Note: the PDK is modified. The flow below ran on IHP SG13G2 with a modified .lib file, in which the cells' delays, pin capacitances and power were randomly rescaled. The results are therefore not those of the original IHP SG13G2. The other PDK files (.lef, .gds, wire RC) are unchanged.

===== src/rtl/seven_segment_pkg.sv =====
// seven_segment_pkg: segment pattern constants, FSM state type and pattern-to-digit lookup
package seven_segment_pkg;
    localparam logic [6:0] SEG_0     = 7'h7E;
    localparam logic [6:0] SEG_1     = 7'h30;
    localparam logic [6:0] SEG_2     = 7'h6D;
    localparam logic [6:0] SEG_3     = 7'h79;
    localparam logic [6:0] SEG_4     = 7'h33;
    localparam logic [6:0] SEG_5     = 7'h5B;
    localparam logic [6:0] SEG_6     = 7'h5F;
    localparam logic [6:0] SEG_7     = 7'h70;
    localparam logic [6:0] SEG_8     = 7'h7F;
    localparam logic [6:0] SEG_9     = 7'h7B;
    localparam logic [6:0] SEG_A     = 7'h77;
    localparam logic [6:0] SEG_B     = 7'h1F;
    localparam logic [6:0] SEG_C     = 7'h4E;
    localparam logic [6:0] SEG_D     = 7'h3D;
    localparam logic [6:0] SEG_E     = 7'h4F;
    localparam logic [6:0] SEG_F     = 7'h47;
    localparam logic [6:0] SEG_BLANK = 7'h00;

    typedef enum logic {ST_SETTLE, ST_LOCKED} state_e;

    // Returns {legal, digit}; any pattern outside the table (blank included) is illegal.
    function automatic logic [4:0] seg_to_digit(input logic [6:0] seg);
        case (seg)
            SEG_0:   return 5'h10;
            SEG_1:   return 5'h11;
            SEG_2:   return 5'h12;
            SEG_3:   return 5'h13;
            SEG_4:   return 5'h14;
            SEG_5:   return 5'h15;
            SEG_6:   return 5'h16;
            SEG_7:   return 5'h17;
            SEG_8:   return 5'h18;
            SEG_9:   return 5'h19;
            SEG_A:   return 5'h1A;
            SEG_B:   return 5'h1B;
            SEG_C:   return 5'h1C;
            SEG_D:   return 5'h1D;
            SEG_E:   return 5'h1E;
            SEG_F:   return 5'h1F;
            default: return 5'h00;
        endcase
    endfunction
endpackage


===== src/rtl/seg_sync.sv =====
// seg_sync: 2-flop synchronizer for the 7 asynchronous segment lines
module seg_sync (
    input  logic       i_clk,
    input  logic       i_rst_n,
    input  logic [6:0] i_d,
    output logic [6:0] o_q
);
    logic [6:0] meta_q;
    logic [6:0] sync_q;

    // Two-stage capture chain to resolve metastability
    always_ff @(posedge i_clk or negedge i_rst_n) begin
        if (!i_rst_n) begin
            meta_q <= '0;
            sync_q <= '0;
        end else begin
            meta_q <= i_d;
            sync_q <= meta_q;
        end
    end

    assign o_q = sync_q;
endmodule


===== src/rtl/seven_segment_decoder.sv =====
// seven_segment_decoder: debounced 7-segment pattern to hex digit decoder.
// Build option SEG_ACTIVE_LOW_EN inverts the segment lines (common-anode displays).
module seven_segment_decoder #(
    parameter int unsigned STABLE_CYCLES = 4
) (
    input  logic       i_clk,
    input  logic       i_rst_n,
    input  logic       i_segment_a,
    input  logic       i_segment_b,
    input  logic       i_segment_c,
    input  logic       i_segment_d,
    input  logic       i_segment_e,
    input  logic       i_segment_f,
    input  logic       i_segment_g,
    output logic [3:0] o_binary_num,
    output logic       o_valid,
    output logic       o_error,
    output logic       o_update
);
    import seven_segment_pkg::*;

    logic [6:0] seg_raw;
    logic [6:0] seg_in;
    logic [6:0] seg_s;
    logic [6:0] prev_q;
    state_e     state_q, state_d;
    logic [7:0] cnt_q, cnt_d;
    logic [3:0] num_q, num_d;
    logic       valid_q, valid_d;
    logic       error_q, error_d;
    logic       update_q, update_d;
    logic [4:0] dec;
    logic       stable;
    logic       lock;

    assign seg_raw = {i_segment_a, i_segment_b, i_segment_c, i_segment_d,
                      i_segment_e, i_segment_f, i_segment_g};

`ifdef SEG_ACTIVE_LOW_EN
    assign seg_in = ~seg_raw;
`else
    assign seg_in = seg_raw;
`endif

    seg_sync u_sync (
        .i_clk  (i_clk),
        .i_rst_n(i_rst_n),
        .i_d    (seg_in),
        .o_q    (seg_s)
    );

    // Lock fires on the edge where the stability count steps up to STABLE_CYCLES,
    // which gives STABLE_CYCLES+3 edges from an input change to new outputs.
    always_comb begin
        dec    = seg_to_digit(seg_s);
        stable = (seg_s == prev_q);
        lock   = (state_q == ST_SETTLE) && stable && (cnt_q == 8'(STABLE_CYCLES - 1));
    end

    // Next-state, stability counter and output update logic
    always_comb begin
        state_d  = state_q;
        cnt_d    = cnt_q;
        num_d    = num_q;
        valid_d  = valid_q;
        error_d  = error_q;
        update_d = 1'b0;
        if (!stable) begin
            state_d = ST_SETTLE;
            cnt_d   = 8'd0;
        end else if (lock) begin
            state_d  = ST_LOCKED;
            cnt_d    = (cnt_q == 8'hFF) ? cnt_q : cnt_q + 8'd1;
            num_d    = dec[4] ? dec[3:0] : num_q;
            valid_d  = dec[4];
            error_d  = !dec[4];
            update_d = (num_d != num_q) || (valid_d != valid_q);
        end else if (state_q == ST_SETTLE) begin
            cnt_d = (cnt_q == 8'hFF) ? cnt_q : cnt_q + 8'd1;
        end
    end

    // State and output registers
    always_ff @(posedge i_clk or negedge i_rst_n) begin
        if (!i_rst_n) begin
            prev_q   <= '0;
            state_q  <= ST_SETTLE;
            cnt_q    <= '0;
            num_q    <= '0;
            valid_q  <= 1'b0;
            error_q  <= 1'b0;
            update_q <= 1'b0;
        end else begin
            prev_q   <= seg_s;
            state_q  <= state_d;
            cnt_q    <= cnt_d;
            num_q    <= num_d;
            valid_q  <= valid_d;
            error_q  <= error_d;
            update_q <= update_d;
        end
    end

    assign o_binary_num = num_q;
    assign o_valid      = valid_q;
    assign o_error      = error_q;
    assign o_update     = update_q;
endmodule


===== config.mk =====
export PLATFORM = ihp-sg13g2
export DESIGN_NAME = seven_segment_decoder
export DESIGN_NICKNAME = d
export VERILOG_FILES = /design/src/rtl/seven_segment_pkg.sv /design/src/rtl/seg_sync.sv /design/src/rtl/seven_segment_decoder.sv
export SDC_FILE = /design/constraint.sdc
export NUM_CORES = 1
export LEC_CHECK = 0
export ABC_AREA = 1
export BUFFER_PORTS_ARGS = -buffer_cell sg13g2_buf_2
export CAP_MARGIN = 40
export CORE_UTILIZATION = 60
export CTS_CLUSTER_DIAMETER = 60
export DETAILED_ROUTE_END_ITERATION = 12
export GPL_TIMING_DRIVEN = 0
export LIB_FILES = /design/modified/sg13g2_stdcell_typ_1p20V_25C.lib
export PLACE_DENSITY = 0.88
export SKIP_CTS_REPAIR_TIMING = 1
export SYNTH_ARGS = -nofsm -noshare
export SYNTH_HDL_FRONTEND = slang
export SYNTH_SLANG_ARGS = --single-unit

===== constraint.sdc =====
create_clock -name i_clk -period 2 [get_ports i_clk]
set_input_delay 0.5 -clock i_clk [delete_from_list [all_inputs] [get_ports i_clk]]
set_output_delay 0.5 -clock i_clk [all_outputs]
set_load 0.05 [all_outputs]

===== ihp-sg13g2_excerpts/config.mk =====
# Excerpt of ihp-sg13g2/config.mk
# The design's config.mk overrides what is set with ?=.
export DONT_USE_CELLS += \
sg13g2_lgcp_1 \
sg13g2_sighold \
sg13g2_slgcp_1 \
sg13g2_dfrbp_2
export IO_PLACER_V ?= Metal2
export IO_PLACER_H ?= Metal3
export CORE_MARGIN ?= 17.5
export PLACE_DENSITY ?= 0.65
export MIN_ROUTING_LAYER    ?= Metal2
export MAX_ROUTING_LAYER    ?= Metal5

===== ihp-sg13g2_excerpts/tech.lef =====
# Excerpt of ihp-sg13g2/lef/sg13g2_tech.lef
LAYER Metal1
  TYPE ROUTING ;
  DIRECTION HORIZONTAL ;
  PITCH 0.42 ;
  WIDTH 0.16 ;
END Metal1
LAYER Metal2
  TYPE ROUTING ;
  DIRECTION VERTICAL ;
  PITCH 0.48 ;
  WIDTH 0.20 ;
END Metal2
LAYER Metal3
  TYPE ROUTING ;
  DIRECTION HORIZONTAL ;
  PITCH 0.42 ;
  WIDTH 0.20 ;
END Metal3
LAYER Metal4
  TYPE ROUTING ;
  DIRECTION VERTICAL ;
  PITCH 0.48 ;
  WIDTH 0.20 ;
END Metal4
LAYER Metal5
  TYPE ROUTING ;
  DIRECTION HORIZONTAL ;
  PITCH 0.42 ;
  WIDTH 0.20 ;
END Metal5
# Excerpt of ihp-sg13g2/lef/sg13g2_stdcell.lef
SITE CoreSite
  CLASS CORE ;
  SIZE 0.48 BY 3.78 ;
END CoreSite

===== ihp-sg13g2_excerpts/setRC.tcl =====
# Excerpt of ihp-sg13g2/setRC.tcl
# Resistance in kohm and capacitance in pF, per um of wire. Final timing uses extracted values instead.
set_layer_rc -layer Metal2 -resistance 2.53519E-03 -capacitance 1.69121E-04
set_layer_rc -layer Metal3 -resistance 1.54329E-03 -capacitance 1.82832E-04
set_layer_rc -layer Metal4 -resistance 6.31424E-04 -capacitance 1.66454E-04
set_layer_rc -layer Metal5 -resistance 6.84051E-04 -capacitance 8.57431E-05
set_wire_rc -signal -resistance 2.07259E-03 -capacitance 1.73072E-04
set_wire_rc -clock -resistance 2.48603E-03 -capacitance 1.44812E-04

===== ihp-sg13g2_excerpts/modified/cells.lib =====
/* modified .lib (not the original values) */
/* An excerpt, not the whole library; the values are the modified ones that the flow read. Cells:
   for some kinds of gate, the type with the most total area after synthesis of run 1. Some cells of
   the worst setup path after synthesis of run 1 are included. Delay tables are given for some arcs
   of that path, cut to the rows and columns near its slews and loads. Of an arc's conditions, only
   those that set its delay on the path are kept. The other tables are samples, cut to their first
   index points. Everything else is left out. */
/* /design/modified/sg13g2_stdcell_typ_1p20V_25C.lib (modified) */
library (sg13g2_stdcell_typ_1p20V_25C) {
  delay_model : table_lookup;
  capacitive_load_unit (1,pf);
  leakage_power_unit : "1pW";
  time_unit : "1ns";
  voltage_unit : "1V";
  nom_voltage : 1.2;
  power_lut_template (POWER_7x7ds1) {
    variable_1 : input_transition_time;
    variable_2 : total_output_net_capacitance;
  }
  lu_table_template (TIMING_DELAY_7x7ds1) {
    variable_1 : input_net_transition;
    variable_2 : total_output_net_capacitance;
  }
  power_lut_template (passive_POWER_7x1ds1) {
    variable_1 : input_transition_time;
  }
  cell (sg13g2_a21oi_1) {
    area : 9.072;
    cell_leakage_power : 124.78;
    pin (Y) {
      direction : "output";
      function : "!((A1*A2)+B1)";
      max_capacitance : 0.3;
      timing () {
        related_pin : "A1";
        timing_sense : negative_unate;
        timing_type : combinational;
        cell_rise (TIMING_DELAY_7x7ds1) {
          index_1 ("0.0186, 0.0966");
          index_2 ("0.001, 0.0234");
          values ( \
            "0.0591069, 0.225166", \
            "0.0915362, 0.266064" \
          );
        }
      }
    }
    pin (A1) {
      direction : "input";
      capacitance : 0.0029235;
      rise_capacitance : 0.00289634;
      fall_capacitance : 0.00295066;
    }
    pin (A2) {
      direction : "input";
      capacitance : 0.00295801;
      rise_capacitance : 0.00300295;
      fall_capacitance : 0.00291307;
    }
    pin (B1) {
      direction : "input";
      capacitance : 0.00279194;
      rise_capacitance : 0.00286034;
      fall_capacitance : 0.00272356;
    }
  }
  cell (sg13g2_dfrbpq_1) {
    area : 48.9888;
    cell_leakage_power : 678.986;
    pin (Q) {
      direction : "output";
      function : "IQ";
      max_capacitance : 0.3;
      timing () {
        related_pin : "CLK";
        timing_sense : non_unate;
        timing_type : rising_edge;
        cell_rise (TIMING_DELAY_7x7ds1) {
          index_1 ("0.0186, 0.0966");
          index_2 ("0.0234, 0.039");
          values ( \
            "0.276945, 0.33109", \
            "0.324627, 0.378918" \
          );
        }
      }
    }
    pin (CLK) {
      direction : "input";
      capacitance : 0.00299125;
      rise_capacitance : 0.0032069;
      fall_capacitance : 0.00273967;
      internal_power () {
        rise_power (passive_POWER_7x1ds1) {
          index_1 ("0.0186, 0.0966, 0.174");
          values ( \
            "0.0148027, 0.0142851, 0.0143204" \
          );
        }
      }
    }
    pin (D) {
      direction : "input";
      capacitance : 0.00153319;
      rise_capacitance : 0.00152229;
      fall_capacitance : 0.0015441;
    }
    pin (RESET_B) {
      direction : "input";
      capacitance : 0.00549359;
      rise_capacitance : 0.00550432;
      fall_capacitance : 0.00548465;
    }
    ff (IQ,IQN) {
      clear : "RESET_B'";
      clocked_on : "CLK";
      next_state : "D";
    }
  }
  cell (sg13g2_inv_1) {
    area : 5.4432;
    cell_leakage_power : 69.3035;
    pin (Y) {
      direction : "output";
      function : "!(A)";
      max_capacitance : 0.3;
    }
    pin (A) {
      direction : "input";
      capacitance : 0.00283878;
      rise_capacitance : 0.00289001;
      fall_capacitance : 0.00278755;
    }
  }
  cell (sg13g2_inv_4) {
    area : 10.8864;
    pin (Y) {
      direction : "output";
      function : "!(A)";
      max_capacitance : 1.2;
      timing () {
        related_pin : "A";
        timing_sense : negative_unate;
        timing_type : combinational;
        cell_rise (TIMING_DELAY_7x7ds1) {
          index_1 ("0.0186, 0.0966, 0.174");
          index_2 ("0.001, 0.0936");
          values ( \
            "0.0163758, 0.0827214", \
            "0.0304447, 0.124288", \
            "0.0372115, 0.157133" \
          );
        }
      }
    }
    pin (A) {
      direction : "input";
      capacitance : 0.0111089;
      rise_capacitance : 0.0113081;
      fall_capacitance : 0.0109096;
    }
  }
  cell (sg13g2_nand2_1) {
    area : 7.2576;
    cell_leakage_power : 93.4324;
    pin (Y) {
      direction : "output";
      function : "!(A*B)";
      max_capacitance : 0.3;
      timing () {
        related_pin : "B";
        timing_sense : negative_unate;
        timing_type : combinational;
        cell_fall (TIMING_DELAY_7x7ds1) {
          index_1 ("0.0186, 0.0966");
          index_2 ("0.001, 0.0234");
          values ( \
            "0.0248932, 0.0910043", \
            "0.042383, 0.117193" \
          );
        }
      }
      internal_power () {
        related_pin : "B";
        rise_power (POWER_7x7ds1) {
          index_1 ("0.0186, 0.0966");
          index_2 ("0.001, 0.0234, 0.039");
          values ( \
            "0.00210997, 0.00226955, 0.00224286", \
            "0.00194495, 0.00212231, 0.00212793" \
          );
        }
      }
    }
    pin (A) {
      direction : "input";
      capacitance : 0.00245304;
      rise_capacitance : 0.00248849;
      fall_capacitance : 0.00241759;
    }
    pin (B) {
      direction : "input";
      capacitance : 0.0025314;
      rise_capacitance : 0.00263163;
      fall_capacitance : 0.00243117;
    }
  }
  cell (sg13g2_nor2_1) {
    area : 7.2576;
    cell_leakage_power : 89.5574;
    pin (Y) {
      direction : "output";
      function : "!(A+B)";
      max_capacitance : 0.3;
      internal_power () {
        related_pin : "B";
        rise_power (POWER_7x7ds1) {
          index_1 ("0.0186, 0.0966");
          index_2 ("0.001, 0.0234");
          values ( \
            "0.00186792, 0.00221729", \
            "0.00179816, 0.00200548" \
          );
        }
      }
    }
    pin (A) {
      direction : "input";
      capacitance : 0.00273661;
      rise_capacitance : 0.00271096;
      fall_capacitance : 0.00276226;
    }
    pin (B) {
      direction : "input";
      capacitance : 0.00262715;
      rise_capacitance : 0.00269349;
      fall_capacitance : 0.00256081;
    }
  }
  cell (sg13g2_nor2_2) {
    area : 10.8864;
    pin (Y) {
      direction : "output";
      function : "!(A+B)";
      max_capacitance : 0.3;
      timing () {
        related_pin : "B";
        timing_sense : negative_unate;
        timing_type : combinational;
        cell_rise (TIMING_DELAY_7x7ds1) {
          index_1 ("0.0186, 0.0966");
          index_2 ("0.001, 0.0234");
          values ( \
            "0.027023, 0.086406", \
            "0.0448789, 0.115921" \
          );
        }
      }
    }
    pin (A) {
      direction : "input";
      capacitance : 0.00522299;
      rise_capacitance : 0.00518184;
      fall_capacitance : 0.00526414;
    }
    pin (B) {
      direction : "input";
      capacitance : 0.00504389;
      rise_capacitance : 0.00517601;
      fall_capacitance : 0.00491176;
    }
  }
  cell (sg13g2_o21ai_1) {
    area : 9.072;
    cell_leakage_power : 110.177;
    pin (Y) {
      direction : "output";
      function : "!((A1+A2)*B1)";
      max_capacitance : 0.3;
      timing () {
        related_pin : "B1";
        timing_sense : negative_unate;
        timing_type : combinational;
        when : "(!A1 * A2)";
        cell_rise (TIMING_DELAY_7x7ds1) {
          index_1 ("0.0186, 0.0966");
          index_2 ("0.001, 0.0234");
          values ( \
            "0.0330262, 0.130867", \
            "0.0629899, 0.185543" \
          );
        }
      }
    }
    pin (A1) {
      direction : "input";
      capacitance : 0.00320297;
      rise_capacitance : 0.00329097;
      fall_capacitance : 0.00311497;
    }
    pin (A2) {
      direction : "input";
      capacitance : 0.00317357;
      rise_capacitance : 0.00335116;
      fall_capacitance : 0.00299598;
    }
    pin (B1) {
      direction : "input";
      capacitance : 0.00304915;
      rise_capacitance : 0.00313464;
      fall_capacitance : 0.00296366;
    }
  }
  cell (sg13g2_or2_1) {
    area : 9.072;
    cell_leakage_power : 82.7244;
    pin (X) {
      direction : "output";
      function : "(A+B)";
      max_capacitance : 0.3;
      timing () {
        related_pin : "A";
        timing_sense : positive_unate;
        timing_type : combinational;
        cell_rise (TIMING_DELAY_7x7ds1) {
          index_1 ("0.0186, 0.0966, 0.174");
          index_2 ("0.001, 0.0234, 0.039");
          values ( \
            "0.040584, 0.0880855, 0.119357", \
            "0.0673419, 0.11522, 0.14653", \
            "0.0845978, 0.133102, 0.164382" \
          );
        }
      }
    }
    pin (A) {
      direction : "input";
      capacitance : 0.00241938;
      rise_capacitance : 0.00241011;
      fall_capacitance : 0.00242863;
    }
    pin (B) {
      direction : "input";
      capacitance : 0.00225118;
      rise_capacitance : 0.00230198;
      fall_capacitance : 0.00220036;
    }
  }
  cell (sg13g2_xnor2_1) {
    area : 14.5152;
    pin (Y) {
      direction : "output";
      function : "!(A^B)";
      max_capacitance : 0.3;
      timing () {
        related_pin : "A";
        timing_sense : positive_unate;
        timing_type : combinational;
        when : "B";
        cell_rise (TIMING_DELAY_7x7ds1) {
          index_1 ("0.0966, 0.174, 0.3294");
          index_2 ("0.001, 0.0234");
          values ( \
            "0.100793, 0.167687", \
            "0.121352, 0.189324", \
            "0.151067, 0.221186" \
          );
        }
      }
    }
    pin (A) {
      direction : "input";
      capacitance : 0.00539692;
      rise_capacitance : 0.00542878;
      fall_capacitance : 0.00536506;
    }
    pin (B) {
      direction : "input";
      capacitance : 0.00488478;
      rise_capacitance : 0.00490523;
      fall_capacitance : 0.00486433;
    }
  }
  cell (sg13g2_xor2_1) {
    area : 14.5152;
    cell_leakage_power : 158.943;
    pin (X) {
      direction : "output";
      function : "(A^B)";
      max_capacitance : 0.3;
    }
    pin (A) {
      direction : "input";
      capacitance : 0.00551546;
      rise_capacitance : 0.0055811;
      fall_capacitance : 0.0054498;
    }
    pin (B) {
      direction : "input";
      capacitance : 0.00493019;
      rise_capacitance : 0.0050081;
      fall_capacitance : 0.00485227;
    }
  }
}

(results with the modified .lib)
Yosys cells after proc, flatten, opt, wreduce, memory -nomap -nowiden

Index checks and enable logic that the tools add are counted.

Bits in registers: 37
Memories: 0
Bits in latches: 0
Memory bits (read-only): 0
Bits in writable memories: 0
Bits of input ports: 9
Word-level logic and storage cells: 49

Bitwise logic cells: 1
Eq/ne operators: 23
Muxes and demuxes: 10
$add $sub $neg: 1
Multiply operators: 0
Div/mod/pow operators: 0
Order comparisons: 0
Shift-type cells: 0
Reduce and logical (&&, ||, !) cells: 5

Operator list:

| kind                                                  | number |
|---|---|
| == test 7 bit, second input constant                  | 12 |
| case mux 5 bit (16 select lines)                      | 1 |
| 2-to-1 mux 8 bit                                      | 4 |
| == test 7 x 6 -> 1 bit, second input constant         | 3 |
| adder 8 x 1 -> 8 bit, second input constant           | 1 |
| == test 8 x 2 -> 1 bit, second input constant         | 1 |
| == test 8 bit, second input constant                  | 1 |
| == test 7 x 5 -> 1 bit, second input constant         | 1 |
| == test 7 bit                                         | 1 |
| 2-to-1 mux 1 bit                                      | 4 |
| 2-to-1 mux 4 bit                                      | 1 |
| inequality test 4 bit                                 | 1 |
| inequality test 3 x 2 -> 1 bit, second input constant | 1 |
| logical AND 1 bit                                     | 2 |
| inequality test 2 x 1 -> 1 bit, second input constant | 1 |
| AND reduction 2 bit                                   | 1 |
| logical NOT 1 bit                                     | 1 |
| logical OR 1 bit                                      | 1 |
| inequality test 1 bit                                 | 1 |
| NOT 1 bit                                             | 1 |

Logic depth before layout (Yosys ltp)

Gate-level depths: netlist of run 1.

Depth after elaboration: 7
Mapped depth: 14
Mapped depth without buffers: 14

Cells and area by module

From an unflattened synthesis of run 1, not the netlist that was laid out.

Cell total of the unflattened synthesis: 233
Area total of the unflattened synthesis: 3383.9 um2

By module, submodules not included:

| module                | area each (um2) | sequential area each (um2) | times used | cells each |
|---|---|---|---|---|
| seven_segment_decoder | 2698.0          | 1126.7                     | 1          | 219 |
| seg_sync              | 685.8           | 685.8                      | 1          | 14 |

Worst setup path before layout of run 1

No wires, ideal clock.

Path type: reg-to-reg
Start point: register u_sync.sync_q[4], in the netlist u_sync.o_q[4]
End point: register valid_q, in the netlist o_valid
Arrival: 0.793 ns
Library setup time: 0.165 ns
Required time: 1.835 ns
Stages on the path, launching flop included: 10
Period minus slack after synthesis: 0.958 ns
Setup slack: 1.042 ns
Path through: dfrbpq_1 -> xnor2_1 -> nand2_1 -> nor3_2 -> nand2_2 -> inv_4 -> nand2_2 -> nor2_2 -> inv_2 -> o21ai_1

Longest elaborated chain between the ends: 4

Ends and longest elaborated chain:

| element                                                                                  | line                        | RTL |
|---|---|---|
| start, declared                                                                          | seg_sync.sv:9               | `logic [6:0] sync_q;` |
| start signal, assigned                                                                   | seg_sync.sv:18              | `sync_q <= meta_q;` |
| parallel branches: the longest is 4 deep, another holds case mux 5 bit (16 select lines) | -                           |  |
| end signal, assigned                                                                     | seven_segment_decoder.sv:98 | `valid_q <= valid_d;` |
| end, declared                                                                            | seven_segment_decoder.sv:29 | `logic valid_q, valid_d;` |

Several ways; the timed one is not identified.
A chain may end at the register's enable or synchronous reset.

Final worst setup path of run 1

Same ends and word-level chain as after synthesis.

Use of the excerpt's cells after synthesis of run 1

Cells by type:

| cell                         | number | area (um2) |
|---|---|---|
| dfrbpq_1                     | 37     | 1812.6 |
| nand2_1                      | 69     | 500.8 |
| nor2_1                       | 32     | 232.2 |
| inv_1                        | 31     | 168.7 |
| xor2_1                       | 5      | 72.6 |
| nor2_2                       | 5      | 54.4 |
| xnor2_1                      | 3      | 43.5 |
| o21ai_1                      | 4      | 36.3 |
| a21oi_1                      | 2      | 18.1 |
| inv_4                        | 1      | 10.9 |
| or2_1                        | 1      | 9.1 |
| types not in the excerpt (9) | 51     | 499.0 |
| total                        | 241    | 3458.2 |

Slew, load and delay along the worst setup path after synthesis of run 1

No wires, ideal clock.

Path type: reg-to-reg
Clock arrival at the launching flip-flop: 0.0000 ns

Arcs:

| cell     | arc      | transitions  | input transition (ns) | fanout | load (pF) | arc delay (ns) | output arrival (ns) |
|---|---|---|---|---|---|---|---|
| dfrbpq_1 | CLK -> Q | rise -> rise | 0.0000                | 9      | 0.0252    | 0.2719         | 0.2719 |
| xnor2_1  | A -> Y   | rise -> rise | 0.1380                | 1      | 0.0026    | 0.1167         | 0.3886 |
| nand2_1  | B -> Y   | rise -> fall | 0.0620                | 1      | 0.0049    | 0.0468         | 0.4355 |
| nor3_2   | C -> Y   | fall -> rise | 0.0334                | 1      | 0.0048    | 0.0593         | 0.4948 |
| nand2_2  | A -> Y   | rise -> fall | 0.0617                | 4      | 0.0194    | 0.0598         | 0.5546 |
| inv_4    | A -> Y   | fall -> rise | 0.0529                | 9      | 0.0259    | 0.0437         | 0.5983 |
| nand2_2  | A -> Y   | rise -> fall | 0.0387                | 5      | 0.0187    | 0.0526         | 0.6509 |
| nor2_2   | B -> Y   | fall -> rise | 0.0516                | 3      | 0.0112    | 0.0639         | 0.7148 |
| inv_2    | A -> Y   | rise -> fall | 0.0598                | 4      | 0.0102    | 0.0394         | 0.7542 |
| o21ai_1  | B1 -> Y  | fall -> rise | 0.0281                | 1      | 0.0015    | 0.0390         | 0.7933 |

Arrival: 0.7933 ns
Required time: 1.8351 ns
Setup slack: 1.0418 ns

(results with the modified .lib)
==> flow_summary.toml, run 1 <==
[logic_synthesis]
yosysWarnings = 1
ys_seq_area_share_pct = 52.4
ys_types = 20
syn_avg_cell_area_sq_um = 14.3
ys_seq_elements = 37
synthCells = 241
synth_nets = 250
syn_area_sq_mm = 0.00346

[power]
p_leak_nw = 147
irDropWorstVdd_mv = 4.13
power.share.clock_pct = 21.4
p_seq_share_pct = 75.3
p_comb_share_pct = 3.3
power_density_mw_per_mm2 = 473
power.internal_mw = 1.58
swShare_pct = 12.0
netSwitchingPower_mw = 0.216

[layout]
nNetsFinal = 285
num_antenna_cells = 0
drive_above_1_share_pct = 15.2
final_util_pct = 70.3
syn2layout_area_growth_pct = 10.1
n_fill_cell = 275

[drt]
vias = 1551
via_per_inst = 5.60
firstDrtPassIters = 4
drc = 0
finalWirelength_um = 5350
ant_nets = 0
wl_per_cell_um = 19.3
dr.first_iter.drc_count = 70

[setup_path]
arrival_ns = 1.44
start_kind = "register"
path_class = "register to register"
r2r_slack_ns = 0.62
endpoint_kind = "register"
r2r_start = "u_sync.o_q[4]"
ff2ff_path_depth = 11
r2r_end = "o_valid"
critPathMaxFanout = 8
required_ns = 2.06

[die]
rows = 19
die_height_um = 111
die_w_um = 111
num_io_pins = 16
initial_utilization_pct = 63.9
coreArea_sq_mm = 0.00541
taps = 0
die-area_sq_mm = 0.0123

[timing]
grt_setup_unrepaired = "no"
fin_setup_tns_ns = 0
slew-limit-headroom_pct = 90.1
clock.fmax_mhz = 725
period_needed_ns = 1.38
hold_violations = 0
worst_pin_slew_ns = 0.249
fin_crit_sh_pct = 69.0
drv_fanout = 0
final-setup-viol-count = 0
fin_skew_ns = 0.00330
slew_viol_final = 0

[hold_path]
holdPathEnd = "u_sync.o_q[6]"
min_path_type = "register to register"
whs_path_depth = 0
min_from = "u_sync.meta_q[6]"

[place]
place_hpwl_um = 4090
io_buffers = 15
gp_congestion = 0.467

[clock_network]
clock_latency_ns = 0.22
cts_tree = "built"
numCtsBuffers = 9
clk_pin_slew_ns = 0.04
htreeDepth = 3
clockBufferDepth = 2
cts_root_buf = "buf_4"
cts_sinks = 37

[run]
maxCapViolCount = 0

[global_route]
grtUsageTotal_pct = 6.93
grt_max_degree = 9
antenna_found_initial = 0
grt_pass1_vias = 1551
grt_overflow = 0
grt_pass1_wl_um = 9200

[status]
status = "finished clean"
==> cell type report <==
| cell class | count | area (sq um) | share of cell area (%) |
|---|---|---|---|
| clock buffers | 9 | 131 | 3.43 |
| clock inverters | 3 | 16.3 | 0.429 |
| multi-input cells | 168 | 1440 | 37.8 |
| flip-flops and latches | 37 | 1810 | 47.6 |
| inverters | 36 | 209 | 5.48 |
| repair buffers | 24 | 201 | 5.29 |
==> metrics by stage <==
step	total power, mW	hold WS (ns)	std cells	worst slack [ns]	cell area, sq um
final	1.80	0.242	277	0.620	3810
after global routing	1.85	0.252	277	0.444	3810
after CTS	1.81	0.245	277	0.609	3810
after global placement	1.42	0.232	256	0.728	3590
after floorplan	1.40	0.232	241	1.04	3460
after detailed placement	1.43	0.232	265	0.608	3660
==> state kept, by name, summed over array words and instances (netlist names) <==
signal and cells:
state_q 1, u_sync.meta_q 7, o_error 1, o_valid 1
u_sync.o_q 7, o_update 1, cnt_q 8, prev_q 7
o_binary_num 4
==> per-layer routing <==
| metal | global-route usage [%] | vias up | wire length (um) |
|---|---|---|---|
| Metal1 | - | 839 | - |
| Metal2 | 19.4 | 665 | 3010 |
| Metal3 | 9.57 | 43 | 2130 |
| Metal4 | 0.118 | 4 | 205 |
| Metal5 | 0 | - | 2 |
==> cell families after synthesis <==
group	count (synthesis)	synth area share, %
DFF	37	52.4
AOI/OAI and AO/OA	6	1.57
xor gates and xnor gates	8	3.36
buffers and inverters	36	6.03
and+or+nand+nor	154	36.6
==> synth_stat cells <==
library cell | instances | area [sq um]
nand2b_1 | 6 | 54.4
nor2_2 | 5 | 54.4
nor3_1 | 2 | 18.1
nor3_2 | 4 | 65.3
dfrbpq_1 | 37 | 1810
nand2_2 | 4 | 43.5
nor2b_1 | 5 | 45.4
o21ai_1 | 4 | 36.3
xnor2_1 | 3 | 43.5
nand3b_1 | 1 | 12.7
nand2_1 | 69 | 501
inv_4 | 1 | 10.9
or2_1 | 1 | 9.07
nor2_1 | 32 | 232
inv_2 | 4 | 29.0
a21oi_1 | 2 | 18.1
inv_1 | 31 | 169
xor2_1 | 5 | 72.6
nand3_1 | 23 | 209
nand4_1 | 2 | 21.8
==> layout by cell type (no fill, tap or decap), drive strengths merged <==
cell type and n:
o21ai 4, nor2 37, dfrbpq 37, a21oi 2
nand3b 1, xnor2 3, nand2 73, inv 39
buf 33, nand3 23, nor2b 5, nand4 2
nor3 6, xor2 5, or2 1, nand2b 6
==> worst max-delay path: stages, from the launching register on <==
cell      delay [ns]
dfrbpq_1        0.24
buf_1           0.15
xnor2_1         0.12
nand2_1         0.05
nor3_2          0.08
nand2_2         0.08
inv_4           0.03
buf_1           0.16
nand2_2         0.10
nor2_2          0.09
inv_2           0.06
o21ai_1         0.05
==> power by group through the flow <==
stage	sequential [mW]	combinational (mW)	clock, mW
after floorplan	1.37	0.0308	0
after global placement	1.37	0.0503	0
after detailed placement	1.37	0.0587	0
after CTS	1.36	0.0590	0.393
after global routing	1.36	0.0665	0.429
final	1.36	0.0592	0.384
==> worst max-delay path by stage <==
stage | startpoint | endpoint | slack (ns) | cells past startpoint
finish | u_sync.o_q[4] | o_valid | 0.62 | 11
global route | u_sync.o_q[4] | o_valid | 0.44 | 11
CTS | u_sync.o_q[4] | o_valid | 0.61 | 11
detailed placement | i_rst_n | u_sync.meta_q[0] | 0.61 | 4
global placement | i_rst_n | u_sync.o_q[3] | 0.73 | 1
floorplan | u_sync.o_q[4] | o_valid | 1.04 | 9
(Power assumes the default switching activity.)
==> run 2: changes to the inputs <==
CORE_UTILIZATION = 53   (was 60)
PLACE_DENSITY = 0.83   (was 0.88)
clock period = 1.25 ns   (was 2 ns; I/O delays follow)
(results with the modified .lib)
==> flow_summary.toml, run 2 (synthesis gave the netlist of run 1 again) <==
[status]
status = "finished clean"

[timing]
period_needed_ns = 1.16
hold_violations = 0
slew-limit-headroom_pct = 89.0
clock.fmax_mhz = 861
grt_setup_unrepaired = "no"
worst_pin_slew_ns = 0.276
slew_viol_final = 0
final-setup-viol-count = 0
drv_fanout = 0
fin_skew_ns = 0.00306
fin_crit_sh_pct = 92.9

[power]
power.share.clock_pct = 21.0
power.internal_mw = 2.54
p_leak_nw = 195
irDropWorstVdd_mv = 13.8
p_comb_share_pct = 3.5
swShare_pct = 11.6
power_density_mw_per_mm2 = 742
p_seq_share_pct = 75.5
netSwitchingPower_mw = 0.335
finalPower_mw = 2.88

[die]
die_height_um = 116
coreArea_sq_mm = 0.00606
die-area_sq_mm = 0.0134
die_w_um = 116
initial_utilization_pct = 57.1
num_io_pins = 16
rows = 20
taps = 0

[run]
maxCapViolCount = 0

[layout]
largest_reg_flops = 8
n_fill_cell = 324
nNetsFinal = 290
drive_above_1_share_pct = 18.4
top_register = "cnt_q"
final_common_cell = "nand2_1"
final_util_pct = 64.0
layout_common_cells = "nand2_1, inv_1, nor2_1"
stdcell_area_sq_mm = 0.00388
syn2layout_area_growth_pct = 12.2
num_antenna_cells = 0

[setup_path]
arrival_ns = 1.22
r2r_slack_ns = 0.09
ff2ff_path_depth = 11
critPathMaxFanout = 8
critPathLaunch = "u_sync.o_q[4]"
cp_slowest_cell = "dfrbpq_2"
critPathMostFrequentCell = "nand2_2"
endpoint = "o_valid"
path_cells = "buf_8, xnor2_1, nand2_1, nor3_2, nand2_2, inv_4, buf_4, nand2_2, nor2_2, inv_2, o21ai_1"
r2r_start = "u_sync.o_q[4]"
endpoint_kind = "register"
path_class = "register to register"
start_kind = "register"
cp_slowest_stage_delay_ns = 0.25
r2r_end = "o_valid"
required_ns = 1.30

[clock_network]
clk_pin_slew_ns = 0.04
cts_sinks = 37
clock_latency_ns = 0.22
cts_root_buf = "buf_4"
cts_tree = "built"
htreeDepth = 3
clockBufferDepth = 2
numCtsBuffers = 9

[drt]
via_per_inst = 5.55
firstDrtPassIters = 4
wl_metal4_um = 149
ant_nets = 0
wl_per_cell_um = 18.2
vias = 1564
metal2Wirelength_um = 2800
dr.first_iter.drc_count = 80
finalWirelength_um = 5120
drc = 0
route.metal3.wl_um = 2170

[global_route]
grt_max_degree = 9
grt_overflow = 0
grt_pass1_vias = 1556
grtUsageTotal_pct = 5.85
grt_pass1_wl_um = 8820
antenna_found_initial = 0

[place]
io_buffers = 15
place_hpwl_um = 3910
placed_area_sq_mm = 0.00366
gp_congestion = 0.458

[hold_path]
min_path_type = "primary input to register"
## run 2: cell types whose count changed in the layout (fill, tap and decap cells not counted), sizes merged
cell	previous run	this run
buf	33	38
## run 2: worst min-delay path by stage
stage                     slack, ns  cells past startpoint             start          endpoint
after global routing           0.15                      1       i_segment_g  u_sync.meta_q[0]
after CTS                      0.17                      1       i_segment_g  u_sync.meta_q[0]
final                          0.18                      1       i_segment_g  u_sync.meta_q[0]
after global placement         0.23                      0  u_sync.meta_q[3]     u_sync.o_q[3]
after floorplan                0.23                      0  u_sync.meta_q[0]     u_sync.o_q[0]
after detailed placement       0.23                      0  u_sync.meta_q[3]     u_sync.o_q[3]
## run 2: power by group through the flow
stage	clock, mW	sequential (mW)	combinational, mW
2_1_floorplan	0	2.19	0.0492
3_3_place_gp	0	2.19	0.0806
3_5_place_dp	0	2.19	0.0942
4_1_cts	0.627	2.17	0.0949
5_1_grt	0.672	2.18	0.112
6_report	0.605	2.18	0.0996
## run 2: per-layer routing
layer,vias to the layer above,share of wire [%],GRT usage (%)
Metal1,849,-,-
Metal4,0,2.9,0.140
Metal3,29,42,8.46
Metal5,-,0,0
Metal2,686,55,15.8
## run 2: final cells by class
class	count	area (sq um)	share of cell area (%)
sequential	37	1820	47.0
multi-input combinational	168	1440	37.0
timing repair buffer	29	265	6.83
inverter	36	209	5.38
clock buffer	9	131	3.37
clock inverter	3	16.3	0.421
## run 2: through the flow
stage | TNS, ns | worst slack [ns] | cells | hold slack [ns]
floorplan | 0 | 0.292 | 241 | 0.232
global placement | 0 | 0.135 | 256 | 0.232
detailed placement | -2.21 | -0.229 | 265 | 0.232
CTS | -0.542 | -0.118 | 277 | 0.170
global route | 0 | 0.00146 | 282 | 0.153
finish | 0 | 0.0883 | 282 | 0.184
## run 2: worst max-delay path, delay by kind of cell, from the launching register on
kind,cells,cell delay [ns]
and+or+nand+nor,5,0.34
buffers and inverters,4,0.27
AOI/OAI and AO/OA,1,0.05
DFF,1,0.25
xor gates and xnor gates,1,0.08
==> run 3: changes to the inputs <==
RECOVER_POWER = 50   (was not set)
(results with the modified .lib)
==> flow_summary.toml, run 3 (synthesis gave the netlist of run 1 again) <==
[drt]
vias = 1556
finalWirelength_um = 5140
wl_per_cell_um = 18.2
firstDrtPassIters = 4
dr.first_iter.drc_count = 95
ant_nets = 0
drc = 0
via_per_inst = 5.52

[place]
gp_congestion = 0.458
pre_cts_slack_ns = -0.229
io_buffers = 15
place_hpwl_um = 3910

[clock_network]
clockBufferDepth = 2
clk_pin_slew_ns = 0.04
clock_latency_ns = 0.22
htreeDepth = 3
cts_sinks = 37
cts_root_buf = "buf_4"
numCtsBuffers = 9
cts_tree = "built"

[layout]
largest_reg_flops = 8
final_util_pct = 63.9
final_common_cell = "nand2_1"
nNetsFinal = 290
top_register = "cnt_q"
syn2layout_area_growth_pct = 12.0
num_antenna_cells = 0
layout_common_cells = "nand2_1, inv_1, nor2_1"
drive_above_1_share_pct = 16.7

[setup_path]
path_class = "register to register"
critPathMaxFanout = 8
start_kind = "register"
cp_slowest_cell = "dfrbpq_2"
endpoint_kind = "register"
path_buf_inv = 4
cp_slowest_stage_delay_ns = 0.25
critPathTopFamily = "simple AND/OR/NAND/NOR gates"
required_ns = 1.30
path_cells = "buf_8, xnor2_1, nand2_1, nor3_2, nand2_2, inv_4, buf_4, nand2_2, nor2_2, inv_2, o21ai_1"
arrival_ns = 1.22
critPathMostFrequentCell = "nand2_2"

[hold_path]
min_path_type = "primary input to register"

[die]
die-area_sq_mm = 0.0134
die_height_um = 116
num_io_pins = 16
rows = 20
initial_utilization_pct = 57.1
coreArea_sq_mm = 0.00606
die_w_um = 116
taps = 0

[power]
irDropWorstVdd_mv = 13.9
p_leak_nw = 195
power_density_mw_per_mm2 = 744

[timing]
period_needed_ns = 1.16
grt_setup_unrepaired = "no"
final-setup-viol-count = 0
worst_pin_slew_ns = 0.273
slew_viol_final = 0
hold_violations = 0
drv_fanout = 0
clock.fmax_mhz = 859
fin_ws_ns = 0.0854
fin_crit_sh_pct = 93.2
fin_skew_ns = 0.00303
slew-limit-headroom_pct = 89.1

[global_route]
grt_max_degree = 9
grt_pass1_wl_um = 8820
grt_overflow = 0
grtUsageTotal_pct = 5.85
antenna_found_initial = 0
grt_pass1_vias = 1556

[status]
status = "finished clean"

[run]
maxCapViolCount = 0
run 3: changes by cell type in the layout (fill, tap and decap cells not counted):
cell | previous run | this run
buf_1 | 10 | 15
buf_2 | 17 | 12
run 3: path summary, 6_finish.rpt:
check	end	slack [ns]	cells after the start	startpoint
min	u_sync.meta_q[0]	0.18	1	i_segment_g
min reg2reg	u_sync.o_q[3]	0.25	0	u_sync.meta_q[3]
max	o_valid	0.09	11	u_sync.o_q[4]
max in group asynchronous	u_sync.o_q[4]	0.11	5	i_rst_n
min in group asynchronous	o_valid	0.44	2	i_rst_n
max reg2reg	o_valid	0.09	11	u_sync.o_q[4]
run 3: final cells by class:
type | count | area (sq um)
Clock buffer | 9 | 131
Multi-Input combinational cell | 168 | 1440
Fill cell | 328 | 2190
Clock inverter | 3 | 16.3
Timing Repair Buffer | 29 | 256
Inverter | 36 | 209
Sequential cell | 37 | 1820
run 3: per-stage QoR:
stage / hold WS [ns] / std cells / power [mW] / cell area [sq um] / setup TNS [ns]
floorplan: 0.232 / 241 / 2.24 / 3460 / 0
global placement: 0.232 / 256 / 2.27 / 3590 / 0
detailed placement: 0.232 / 265 / 2.29 / 3660 / -2.21
CTS: 0.170 / 277 / 2.89 / 3810 / -0.542
global route: 0.153 / 282 / 2.96 / 3870 / 0
finish: 0.183 / 282 / 2.88 / 3870 / 0
run 3: layer usage:
metal	GRT usage, %	vias up	wire length, um
Metal5	0	-	0
Metal4	0.140	0	74
Metal3	8.46	15	2180
Metal2	15.8	694	2880
Metal1	-	847	-
run 3: power by group:
| part | switching [mW] | internal [mW] |
|---|---|---|
| Sequential | 0.0145 | 2.16 |
| Clock | 0.265 | 0.341 |
| Combinational | 0.0568 | 0.0430 |
| Total | 0.336 | 2.54 |
run 3: worst reg2reg max path, delay by kind of cell, from the launching register on:
family                 cells  stage delay (ns)
XOR/XNOR                   1             0.08
buffers and inverters      4             0.27
AO/OA/AOI/OAI              1             0.05
AND/OR/NAND/NOR            5             0.34
flip-flops                 1             0.25
